===== src/rtl/mem_port_arbiter_pkg.sv =====
// Shared RV32I types plus the memory-port arbiter state and grant encodings.
// Build option MEM_ARB_RR_EN selects round-robin tie breaking in mem_arb_pick.
package rv32i_types;

  typedef logic [31:0] rv32i_word;
  typedef logic [3:0]  rv32i_mem_wmask;

  typedef enum logic [1:0] {
    IDLE,
    GRANT_I,
    GRANT_D
  } mem_arb_state_t;

  localparam logic MEM_ARB_GRANT_D = 1'b1;
  localparam logic MEM_ARB_GRANT_I = 1'b0;

endpackage


===== src/rtl/mem_port_arbiter_if.sv =====
// Fetch, data and downstream memory port signals of the arbiter.
// slave: arbiter view; master: core and memory side view.
interface mem_arb_if;
  import rv32i_types::*;

  logic           i_read;
  rv32i_word      i_address;
  logic           i_resp;
  rv32i_word      i_rdata;

  logic           d_read;
  logic           d_write;
  rv32i_word      d_address;
  rv32i_word      d_wdata;
  rv32i_mem_wmask d_byte_enable;
  logic           d_resp;
  rv32i_word      d_rdata;

  logic           mem_read;
  logic           mem_write;
  rv32i_word      mem_address;
  rv32i_word      mem_wdata;
  rv32i_mem_wmask mem_byte_enable;
  logic           mem_resp;
  rv32i_word      mem_rdata;

  modport slave (
    input  i_read, i_address,
    output i_resp, i_rdata,
    input  d_read, d_write, d_address,
    input  d_wdata, d_byte_enable,
    output d_resp, d_rdata,
    output mem_read, mem_write, mem_address,
    output mem_wdata, mem_byte_enable,
    input  mem_resp, mem_rdata
  );

  modport master (
    output i_read, i_address,
    input  i_resp, i_rdata,
    output d_read, d_write, d_address,
    output d_wdata, d_byte_enable,
    input  d_resp, d_rdata,
    input  mem_read, mem_write, mem_address,
    input  mem_wdata, mem_byte_enable,
    output mem_resp, mem_rdata
  );

endinterface


===== src/rtl/mem_port_arbiter_pick.sv =====
// Combinational winner selection for the memory-port arbiter.
// MEM_ARB_RR_EN: ties go to the requester not served last; else data wins.
module mem_arb_pick
  import rv32i_types::*;
(
  input  logic           i_req,
  input  logic           d_req,
  input  logic           last_grant,
  output mem_arb_state_t grant
);

  logic tie_to_d;

`ifdef MEM_ARB_RR_EN
  assign tie_to_d = (last_grant != MEM_ARB_GRANT_D);
`else
  logic unused_last_grant;
  assign unused_last_grant = last_grant;
  assign tie_to_d = 1'b1;
`endif

  always_comb begin
    grant = IDLE;
    unique case (1'b1)
      (i_req && d_req):  grant = tie_to_d ? GRANT_D : GRANT_I;
      (d_req && !i_req): grant = GRANT_D;
      (i_req && !d_req): grant = GRANT_I;
      default:           grant = IDLE;
    endcase
  end

endmodule


===== src/rtl/mem_port_arbiter.sv =====
// Serializes fetch and data requesters onto one memory port.
// Tie policy is set by MEM_ARB_RR_EN inside mem_arb_pick.
module mem_port_arbiter
  import rv32i_types::*;
(
  input logic     clk,
  input logic     rst,
  mem_arb_if.slave bus
);

  mem_arb_state_t state;
  mem_arb_state_t pick;
  logic           last_grant;
  logic           i_req;
  logic           d_req;

  assign i_req = bus.i_read;
  assign d_req = bus.d_read | bus.d_write;

  mem_arb_pick u_pick (
    .i_req      (i_req),
    .d_req      (d_req),
    .last_grant (last_grant),
    .grant      (pick)
  );

  // A response always wins over a same-cycle request drop.
  always_ff @(posedge clk or posedge rst) begin
    if (rst) begin
      state      <= IDLE;
      last_grant <= MEM_ARB_GRANT_D;
    end else begin
      unique case (state)
        IDLE: state <= pick;
        GRANT_I: begin
          if (bus.mem_resp) begin
            state      <= IDLE;
            last_grant <= MEM_ARB_GRANT_I;
          end else if (!i_req) begin
            state <= IDLE;
          end
        end
        GRANT_D: begin
          if (bus.mem_resp) begin
            state      <= IDLE;
            last_grant <= MEM_ARB_GRANT_D;
          end else if (!d_req) begin
            state <= IDLE;
          end
        end
        default: state <= IDLE;
      endcase
    end
  end

  always_comb begin
    bus.mem_read        = 1'b0;
    bus.mem_write       = 1'b0;
    bus.mem_address     = '0;
    bus.mem_wdata       = '0;
    bus.mem_byte_enable = '0;
    bus.i_resp          = 1'b0;
    bus.d_resp          = 1'b0;
    bus.i_rdata         = '0;
    bus.d_rdata         = '0;
    unique case (state)
      GRANT_I: begin
        bus.mem_read        = bus.i_read;
        bus.mem_address     = bus.i_address;
        bus.mem_byte_enable = 4'hF;
        bus.i_resp          = bus.mem_resp;
        bus.i_rdata         = bus.mem_rdata;
        bus.d_rdata         = bus.mem_rdata;
      end
      GRANT_D: begin
        bus.mem_read        = bus.d_read;
        bus.mem_write       = bus.d_write;
        bus.mem_address     = bus.d_address;
        bus.mem_wdata       = bus.d_wdata;
        bus.mem_byte_enable = bus.d_byte_enable;
        bus.d_resp          = bus.mem_resp;
        bus.i_rdata         = bus.mem_rdata;
        bus.d_rdata         = bus.mem_rdata;
      end
      default: ;
    endcase
  end

endmodule

===== src/flat_wrapper.sv =====
// flat-port wrapper written by rule: the top's interface ports become plain ports
module mem_port_arbiter_flat import rv32i_types::*;
  (clk, rst, bus_i_read, bus_i_address, bus_i_resp, bus_i_rdata, bus_d_read, bus_d_write, bus_d_address, bus_d_wdata, bus_d_byte_enable, bus_d_resp, bus_d_rdata, bus_mem_read, bus_mem_write, bus_mem_address, bus_mem_wdata, bus_mem_byte_enable, bus_mem_resp, bus_mem_rdata);
  mem_arb_if bus_i ();
  input logic clk;
  input logic rst;
  input wire logic [$bits(bus_i.i_read)-1:0] bus_i_read;
  input wire logic [$bits(bus_i.i_address)-1:0] bus_i_address;
  output wire logic [$bits(bus_i.i_resp)-1:0] bus_i_resp;
  output wire logic [$bits(bus_i.i_rdata)-1:0] bus_i_rdata;
  input wire logic [$bits(bus_i.d_read)-1:0] bus_d_read;
  input wire logic [$bits(bus_i.d_write)-1:0] bus_d_write;
  input wire logic [$bits(bus_i.d_address)-1:0] bus_d_address;
  input wire logic [$bits(bus_i.d_wdata)-1:0] bus_d_wdata;
  input wire logic [$bits(bus_i.d_byte_enable)-1:0] bus_d_byte_enable;
  output wire logic [$bits(bus_i.d_resp)-1:0] bus_d_resp;
  output wire logic [$bits(bus_i.d_rdata)-1:0] bus_d_rdata;
  output wire logic [$bits(bus_i.mem_read)-1:0] bus_mem_read;
  output wire logic [$bits(bus_i.mem_write)-1:0] bus_mem_write;
  output wire logic [$bits(bus_i.mem_address)-1:0] bus_mem_address;
  output wire logic [$bits(bus_i.mem_wdata)-1:0] bus_mem_wdata;
  output wire logic [$bits(bus_i.mem_byte_enable)-1:0] bus_mem_byte_enable;
  input wire logic [$bits(bus_i.mem_resp)-1:0] bus_mem_resp;
  input wire logic [$bits(bus_i.mem_rdata)-1:0] bus_mem_rdata;
  assign bus_i.i_read = bus_i_read;
  assign bus_i.i_address = bus_i_address;
  assign bus_i_resp = bus_i.i_resp;
  assign bus_i_rdata = bus_i.i_rdata;
  assign bus_i.d_read = bus_d_read;
  assign bus_i.d_write = bus_d_write;
  assign bus_i.d_address = bus_d_address;
  assign bus_i.d_wdata = bus_d_wdata;
  assign bus_i.d_byte_enable = bus_d_byte_enable;
  assign bus_d_resp = bus_i.d_resp;
  assign bus_d_rdata = bus_i.d_rdata;
  assign bus_mem_read = bus_i.mem_read;
  assign bus_mem_write = bus_i.mem_write;
  assign bus_mem_address = bus_i.mem_address;
  assign bus_mem_wdata = bus_i.mem_wdata;
  assign bus_mem_byte_enable = bus_i.mem_byte_enable;
  assign bus_i.mem_resp = bus_mem_resp;
  assign bus_i.mem_rdata = bus_mem_rdata;
  mem_port_arbiter u_core (.clk(clk), .rst(rst), .bus(bus_i));
endmodule

===== config.mk =====
export PLATFORM = asap7
export DESIGN_NAME = mem_port_arbiter_flat
export DESIGN_NICKNAME = d
export VERILOG_FILES = /design/src/rtl/mem_port_arbiter_pkg.sv /design/src/rtl/mem_port_arbiter_if.sv /design/src/rtl/mem_port_arbiter_pick.sv /design/src/rtl/mem_port_arbiter.sv /design/src/flat_wrapper.sv
export SDC_FILE = /design/constraint.sdc
export NUM_CORES = 1
export LEC_CHECK = 0
export BUFFER_PORTS_ARGS = -buffer_cell BUFx2_ASAP7_75t_R
export CAP_MARGIN = 5
export CORE_MARGIN = 1
export CORE_UTILIZATION = 27
export CORNER = BC
export DETAILED_ROUTE_END_ITERATION = 10
export PLACE_DENSITY = 0.89
export SETUP_SLACK_MARGIN = 2.0
export SYNTH_ARGS = -nofsm -noshare
export SYNTH_HDL_FRONTEND = slang
export SYNTH_SLANG_ARGS = --single-unit

===== constraint.sdc =====
# times in ps, capacitances in fF
create_clock -name clk -period 195 [get_ports clk]
set_clock_uncertainty 5 [all_clocks]
set_input_delay 19.5 -clock clk [delete_from_list [all_inputs] [get_ports clk]]
set_output_delay 19.5 -clock clk [all_outputs]
set_load 0.5 [all_outputs]

==> run_results.csv, run 1 <==
group,metric,value,unit
synthesis,ys_seq_elements,2,
timing,rsz0062_at_grt,"true",
floorplanning,die_area,96.7,sq um
synthesis,synth.distinct_cells,19,
global_route,grt_pass1_wl,1430,microns
timing,tightest_slew,45.8,ps
drt,dr.pass1.iters,4,
power_and_ir_drop,intPower,0.252,mW
critical_path,crit_path_end,"bus_mem_address[10]",
timing,fin_crit_sh,97.3,%
critical_path,crit_start,"u_core.state[0]",
clock_tree,cts_sinks,2,
global_route,m4_usage,7.49,%
global_route,grt_use_m3,20.7,%
synthesis,yosysTopAreaCell,"AND3x1",
hold_path,hold_class,"in -> async",
place,dp_hpwl,865,microns
critical_path,r2r_cells,4,
critical_path,startpoint_type,"flip-flop",
global_route,grt_max_degree,38,
power_and_ir_drop,switching_share,34.4,%
critical_path,critPathRequiredTime,171,ps
place,port_buffers,273,
finish,fin_cells,463,
synthesis,syn_area_per_cell,0.0987,sq um
finish,area_growth,116,%
critical_path,r2r-end,"u_core.state[1]",
synthesis,synth_common_cells,"AND3x1, BUFx2, AND2x2, AO22x1, AO22x2",
floorplanning,fp.coreArea,58.8,sq um
synthesis,async_flop_share,100,%
floorplanning,ios,274,
finish,drive_above_1_share,82.8,%
power_and_ir_drop,combPwrFrac,89.1,%
drt,routed_wirelength,991,microns
power_and_ir_drop,p_per_area,10700,nW/um^2
floorplanning,die_w,9.84,microns
global_route,overflow,0,
timing,max_freq,5270,MHz
drt,drcViolationCount,0,
status,outcome,"completed",
drt,drt_iter0_drc,58,
timing,min_period,190,ps
clock_tree,cts_root_buf,"BUFx2",
global_route,busiest_layer,"M3",
timing,setup-violations-final,0,
clock_tree,h-tree-depth,1,
timing,report.final.slew_viol_count,0,
critical_path,crit_fanout,36,
power_and_ir_drop,leakage,22.5,nW
floorplanning,fp-row-count,28,
power_and_ir_drop,power_frac_seq,3.6,%
synthesis,synth_warnings,1,
clock_tree,cts_tree,"built",
critical_path,ff2ff_setup_slack,53,ps
critical_path,r2r_start,"u_core.state[0]",
synthesis,synth_area_leaders,"AND3x1, AND2x2, AO22x1",
global_route,grt_use_total,11.5,%
critical_path,endpoint_kind,"output port",
timing,fin_tns_setup,0,ps
clock_tree,clock_latency,24,ps
drt,via_per_inst,6.02,
power_and_ir_drop,p_sw,0.132,mW
clock_tree,numCtsBuffers,3,
clock_tree,path_clk_slew,5,ps
timing,max_slew_margin,85.7,%
finish,largest_reg_flops,2,
floorplanning,initial_core_util,28.2,%
timing,setup_ws,5.21,ps
finish,nNetsFinal,547,
place,dp_slack,10.6,ps
finish,fillers,332,
global_route,grt_pass1_vias,2688,
floorplanning,die_h,9.84,microns
finish,n_antenna_cell,0,
critical_path,cp.arrival,165,ps
global_route,grt_use_m2,20.6,%
power_and_ir_drop,ir_worst_vdd,2110,uV
finish,reg.largest.list,"u_core.state: 2 flops",
drt,wire_per_inst,2.14,microns
synthesis,synth_cells,168,
run,maxCapViolations,0,
synthesis,synth_ff_type,"DFFASRHQNx1",
power_and_ir_drop,clockPowerShare,7.3,%
place,gp_congestion,0.586,
clock_tree,clock_path_buffers,2,
synthesis,synth.cell_area,16.6,sq um
timing,hold_viol_final,0,
drt,route.vias.total,2788,
drt,antenna_left,0,
synthesis,yosysSeqAreaShare,4.57,%
place,placed_cells,452,
critical_path,crit_type,"reg -> out",
synthesis,synth_top_area_share,19.0,%
finish,largest_register,"u_core.state",
-- power groups by stage --
stage	combinational [mW]	sequential (mW)	clock (mW)
finish	0.342	0.0138	0.0279
global placement	0.324	0.0158	0
CTS	0.343	0.0137	0.0285
detailed placement	0.328	0.0159	0
floorplan	0.171	0.0156	0
global route	0.357	0.0139	0.0304
-- routing by layer --
metal  part of all wire, %  routed length [microns]  vias to the layer above
M6                       0                        0                        0
M1                       -                        -                     1037
M3                      40                      395                      346
M5                      14                      142                        2
M7                       0                        0                        -
M4                      17                      172                      168
M2                      28                      280                     1235
-- timing repair --
action | in CTS | in global routing
resized for setup | 5 | 3
setup buffers | 5 | 0
endpoints found under the hold margin | 2 | 0
pin swaps | 1 | 2
hold buffers | 1 | 0
gates cloned | 2 | 0
setup endpoints to repair | 101 | 55
-- worst max-delay path: stages (launching register included) --
cell         delay, ps
DFFASRHQNx1         44
BUFx6f              18
INVx2                8
AND2x6              24
AO22x2              26
BUFx2               13
-- layout by cell type, fill, tap and decap left out --
master / instances
INVx3: 1
OAI21x1: 1
BUFx2: 277
BUFx6f: 3
OA211x2: 1
AO22x1: 21
AND2x6: 2
BUFx3: 4
AND2x2: 33
INVx2: 1
OA21x2: 2
XOR2x1: 1
DFFASRHQNx1: 2
TIEHIx1: 2
AO21x1: 5
AO22x2: 11
XOR2x2: 2
AND3x1: 36
INVx1: 2
-- metrics by stage --
stage / power, mW / instance area [sq um] / util [%] / hold slack [ps]
finish: 0.384 / 35.8 / 60.9 / 1.22
global route: 0.401 / 35.8 / 60.9 / 1.00
CTS: 0.385 / 35.7 / 60.8 / 1.79
detailed placement: 0.344 / 34.5 / 58.7 / 15.8
global placement: 0.340 / 34.5 / 58.7 / 14.9
floorplan: 0.186 / 16.6 / - / 1.39
-- area by class of cell --
class                           count  area (sq um)  share of cell area, %
Tie cell                            2        0.0875                  0.244
Clock buffer                        3         0.219                  0.611
Inverter                            4         0.219                  0.611
Sequential cell                     2         0.758                   2.12
Multi-Input combinational cell    115          12.1                   33.8
Timing Repair Buffer              281          20.8                   58.0
Tap cell                           56          1.63                   4.56
-- cells by family after synthesis --
logic type / share of synthesized area [%]
AO/OA/AOI/OAI: 31.5
XOR/XNOR: 0.967
buffers and inverters: 24.9
flip-flops: 4.57
other: 0.264
AND/OR/NAND/NOR: 37.8
-- worst min-delay path by stage --
| stage | start | to | slack [ps] | depth (start not counted) |
|---|---|---|---|---|
| after CTS | rst | u_core.state[1] | 2 | 3 |
| final | rst | u_core.state[0] | 1 | 3 |
| after floorplan | rst | u_core.state[0] | 1 | 1 |
| after global routing | rst | u_core.state[1] | 1 | 3 |
| after global placement | rst | u_core.state[0] | 15 | 2 |
| after detailed placement | rst | u_core.state[0] | 16 | 2 |
No activity file was read; power rests on OpenSTA's default activity.
==> inputs of run 2 (changes only) <==
Settings changed: CORE_UTILIZATION 27 to 29, REMOVE_ABC_BUFFERS from default to 1, SYNTH_HIERARCHICAL from default to 1, SYNTH_MINIMUM_KEEP_SIZE from default to 0.
==> run 2 against run 1 <==
  * Die area is 2.1% higher
  * Worst setup slack worse by 1.9 ps
  * Utilization is 1.4 points lower
  * Sequential power is 57% higher
  * Power is 100% higher
  * Synthesized area is 10% higher
  * Register-to-register slack worse by 20 ps
  * Hold slack better by 0.084 ps
  * Cell count is 0.22% higher
==> run_results.csv, run 2 <==
group,metric,value,unit
critical_path,endpoint_kind,"output port",
critical_path,r2r_start,"u_core/state[0]",
floorplanning,fp.coreArea,61.7,sq um
timing,max_freq,5220,MHz
critical_path,cp.depth,4,
critical_path,crit_fanout,11,
clock_tree,h-tree-depth,1,
finish,n_antenna_cell,0,
synthesis,syn_area_per_cell,0.106,sq um
drt,drt_iter0_drc,71,
global_route,overflow,0,
critical_path,cp.arrival,167,ps
finish,area_growth,101,%
clock_tree,numCtsBuffers,3,
drt,via_per_inst,6.00,
clock_tree,cts_setup_buffers,0,
clock_tree,cts_sinks,2,
place,dp_hpwl,845,microns
clock_tree,cts_root_buf,"BUFx2",
drt,route.vias.total,2782,
power_and_ir_drop,leakage,23.8,nW
power_and_ir_drop,ir_worst_vdd,5360,uV
place,dp_slack,30.3,ps
critical_path,crit_type,"reg -> out",
finish,drive_above_1_share,80.3,%
status,outcome,"completed",
timing,fin_tns_setup,0,ps
timing,hold_viol_final,0,
critical_path,critPathTopFamily,"flip-flops",
critical_path,cp_num_buf_inv,2,
finish,fin_area,36.7,sq um
clock_tree,clock_path_buffers,2,
critical_path,r2r-end,"u_core/state[1]",
clock_tree,clock_latency,24,ps
place,placed_cells,460,
critical_path,r2r_cells,3,
synthesis,synth.cell_area,18.3,sq um
timing,rsz0062_at_grt,"true",
clock_tree,path_clk_slew,5,ps
finish,nNetsFinal,546,
hold_path,hold_class,"in -> async",
timing,min_period,192,ps
finish,fin_cells,464,
finish,reg.largest.list,"u_core/state: 2 flops",
finish,largest_reg_flops,2,
critical_path,startpoint_type,"flip-flop",
critical_path,critPathRequiredTime,171,ps
place,postPlaceCellArea,36.2,sq um
power_and_ir_drop,p_per_area,20900,nW/um^2
critical_path,cpPeakStageDelay,51,ps
place,port_buffers,273,
timing,timing.hold.ws,1.31,ps
clock_tree,cts_tree,"built",
floorplanning,die_h,9.94,microns
synthesis,synth_cells,173,
critical_path,crit_chain,"XOR2x2, BUFx4f, AND2x2, BUFx2",
finish,mostFrequentLayoutCell,"BUFx2",
global_route,grt_pass1_vias,2778,
floorplanning,die_area,98.8,sq um
floorplanning,initial_core_util,29.6,%
timing,tightest_slew,73.7,ps
timing,setup-violations-final,0,
place,gp_congestion,0.583,
global_route,grt_pass1_wl,1390,microns
timing,report.final.slew_viol_count,0,
timing,max_slew_margin,77.0,%
floorplanning,fp-row-count,29,
timing,setup_ws,3.31,ps
floorplanning,die_w,9.94,microns
floorplanning,ios,274,
finish,final_util,59.5,%
finish,largest_register,"u_core/state",
drt,routed_wirelength,945,microns
global_route,grt_max_degree,38,
drt,drcViolationCount,0,
critical_path,cpMaxStageDelayCell,"DFFASRHQNx1",
timing,fin_crit_sh,98.3,%
global_route,grt_use_total,11.0,%
drt,wire_per_inst,2.04,microns
finish,final_cell_mix,"BUFx2, AND3x1, AO22x1",
drt,dr.pass1.iters,3,
drt,antenna_left,0,
run,maxCapViolations,0,
synthesis,synth_warnings,34,
power_and_ir_drop,power,0.767,mW
critical_path,ff2ff_setup_slack,33,ps
## run 2: power breakdown
group / internal [mW] / total (mW) / switching (mW)
combinational: 0.449 / 0.718 / 0.269
clock: 0.0200 / 0.0282 / 0.00816
sequential: 0.0171 / 0.0217 / 0.00453
total: 0.486 / 0.767 / 0.281
## run 2: worst register-to-register path, stage by stage (launching register included)
cell and delay, ps:
DFFASRHQNx1 51, BUFx3 38, AND3x1 39, AO21x1 14
## run 2: cell type report
cell class | count | area [sq um]
multi-input cells | 115 | 13.0
fillers | 375 | 25.0
tie cells | 2 | 0.0875
inverters | 5 | 0.262
flip-flops and latches | 2 | 0.758
well taps | 58 | 1.69
clock buffers | 3 | 0.219
repair buffers | 279 | 20.6
## run 2: worst max path at each step
stage | from | to | slack [ps]
6_report | u_core/state[0] | bus_d_rdata[21] | 3
5_1_grt | u_core/state[0] | bus_mem_write | -1
4_1_cts | u_core/state[0] | bus_d_rdata[2] | 4
3_5_place_dp | u_core/state[0] | bus_d_rdata[2] | 30
3_3_place_gp | u_core/state[0] | bus_i_rdata[7] | 33
2_1_floorplan | u_core/state[0] | bus_d_rdata[0] | -56
## run 2: layer usage
layer,wire (microns),vias to the layer above,GRT usage [%]
M1,-,1037,-
M6,0,0,0
M3,379,319,19.7
M5,127,0,7.51
M7,0,-,0
M4,148,170,6.41
M2,290,1256,20.9
## run 2: repair_timing
item                                    CTS  global route
resized for setup                         0             5
hold buffers                              1             0
endpoints found under the setup margin    0            67
hold endpoints to repair                  2             0
==> inputs of run 3 (changes only) <==
Settings changed: CORE_UTILIZATION 29 to 26, PLACE_DENSITY 0.89 to 0.85.
Clock period 195 ps to 170 ps, I/O delays scaled along.
==> run 3 against run 2 <==
  * Sequential power rose by 13%
  * Via count rose by 3.7%
  * The flow now finishes with violations (negative setup slack)
  * Largest cell class unchanged
  * Critical path depth fell by 1
  * Highest routed layer unchanged
  * Non-clock buffer count rose by 8
  * Worst setup slack got worse by 17 ps
  * Power rose by 41%
  * Combinational power rose by 43%
  * Clock power rose by 16%
  * Count of clock-buffer cells in the layout did not move
  * Global-route usage fell by 0.094 points
  * Sequential cell count did not move
  * Sequential share of layout area fell by 0.22 points
==> run_results.csv, run 3 (same netlist as run 2, synthesis figures left out) <==
group,metric,value,unit
status,outcome,"complete, but fails checks",
status,violations,"negative setup slack",
timing,setup-violations-final,136,
power_and_ir_drop,p_per_area,26400,nW/um^2
finish,area_growth,125,%
finish,drive_above_1_share,86.7,%
timing,max_slew_margin,81.5,%
floorplanning,fp-row-count,30,
critical_path,crit_fanout,37,
floorplanning,die_h,10.4,microns
drt,via_per_inst,5.99,
drt,route.vias.total,2886,
global_route,grt_use_m3,19.8,%
finish,fillers,352,
timing,report.final.slew_viol_count,0,
timing,max_freq,5440,MHz
finish,reg.largest.list,"u_core/state: 2 flops",
global_route,grt_max_degree,38,
critical_path,cp.arrival,162,ps
floorplanning,die_area,108,sq um
global_route,m4_usage,7.51,%
floorplanning,die_w,10.4,microns
finish,final_util,61.1,%
critical_path,cp_num_buf_inv,2,
critical_path,cpMaxStageDelayCell,"DFFASRHQNx1",
drt,antenna_left,0,
global_route,overflow,0,
place,dp_slack,8.73,ps
critical_path,cpPeakStageDelay,49,ps
drt,wl_m4,168,microns
global_route,busiest_layer,"M3",
global_route,grt_use_total,10.9,%
timing,fin_crit_sh,108,%
timing,fin_tns_setup,-1404,ps
power_and_ir_drop,leakage,29.6,nW
drt,routed-wl-m3,432,microns
timing,rsz0062_at_grt,"true",
drt,wl_m2,322,microns
global_route,grt_pass1_vias,2868,
clock_tree,h-tree-depth,1,
floorplanning,initial_core_util,27.1,%
critical_path,endpoint_kind,"output port",
drt,routed_wirelength,1030,microns
critical_path,crit_type,"reg -> out",
power_and_ir_drop,ir_worst_vdd,6590,uV
drt,drt_iter0_drc,71,
critical_path,critPathRequiredTime,148,ps
timing,min_period,184,ps
place,gp_congestion,0.607,
critical_path,critPathTopFamily,"buffers and inverters",
place,port_buffers,273,
clock_tree,path_clk_slew,5,ps
floorplanning,fp.coreArea,67.4,sq um
critical_path,crit_start,"u_core/state[0]",
hold_path,hold_class,"in -> async",
clock_tree,cts_root_buf,"BUFx2",
run,maxCapViolations,0,
global_route,grt_use_m2,19.1,%
critical_path,crit_chain,"BUFx4, AND3x1, BUFx2",
critical_path,startpoint_type,"flip-flop",
clock_tree,numCtsBuffers,3,
critical_path,r2r_start,"u_core/state[0]",
drt,dr.pass1.iters,2,
clock_tree,clock_path_buffers,2,
finish,final_cell_mix,"BUFx2, BUFx3, AND3x1",
global_route,grt_pass1_wl,1500,microns
timing,hold_viol_final,0,
drt,drcViolationCount,0,
finish,n_antenna_cell,0,
floorplanning,ios,274,
timing,setup_ws,-13.8,ps
finish,nNetsFinal,562,
drt,wire_per_inst,2.15,microns
clock_tree,clock_latency,24,ps
clock_tree,cts_sinks,2,
clock_tree,cts_tree,"built",
place,placed_cells,463,
finish,largest_reg_flops,2,
timing,tightest_slew,59.2,ps
place,dp_hpwl,832,microns
finish,largest_register,"u_core/state",
finish,fin_cells,482,
finish,mostFrequentLayoutCell,"BUFx2",
## run 3: changes by cell type in the layout (fill, tap and decap cells not counted), sizes merged
cell and change:
INV +1, BUF +8, AND2 +7
## run 3: layout make-up
type | instances | area [sq um] | share of cell area [%]
well taps | 60 | 1.75 | 4.25
clock buffers | 3 | 0.219 | 0.532
repair buffers | 287 | 23.3 | 56.6
repair inverters | 1 | 0.0875 | 0.213
multi-input cells | 122 | 14.6 | 35.6
inverters | 5 | 0.306 | 0.744
flip-flops and latches | 2 | 0.758 | 1.84
tie cells | 2 | 0.0875 | 0.213
## run 3: timing repair
item,CTS,global route
pin swaps,16,25
setup buffers,1,2
hold buffers,2,0
endpoints found under the hold margin,2,0
resized for setup,92,51
endpoints found under the setup margin,135,136
gates cloned,8,3
## run 3: final timing paths
path                                     to  slack, ps  depth (start not counted)
setup / recovery           bus_mem_wdata[8]        -14                          3
hold / removal              u_core/state[1]         10                          4
setup reg to reg            u_core/state[1]         21                          3
hold reg to reg             u_core/state[1]         83                          3
max in group asynchronous   u_core/state[0]        138                          4
min in group clk            u_core/state[0]         18                          3
## run 3: where the power goes
part | internal (mW) | switching [mW]
Combinational | 0.668 | 0.360
Sequential | 0.0196 | 0.00491
Clock | 0.0230 | 0.00966
Total | 0.711 | 0.374
## run 3: routing by layer
metal | vias up | part of all wire, %
M7 | - | 0
M6 | 0 | 0
M5 | 0 | 11
M4 | 118 | 16
M3 | 334 | 42
M2 | 1358 | 31
M1 | 1076 | -
## run 3: tightest hold or removal path, stage by stage
cell	delay, ps
BUFx2	11
BUFx2	12
BUFx2	12
INVx1	7
## run 3: through the flow
step	hold WS, ps	instance area, sq um	power [mW]
floorplan	-1.11	14.1	0.394
finish	10.4	41.1	1.09
CTS	10.9	39.4	1.00
global route	10.9	41.1	1.13
detailed placement	12.8	36.4	0.842
global placement	12.3	36.4	0.834
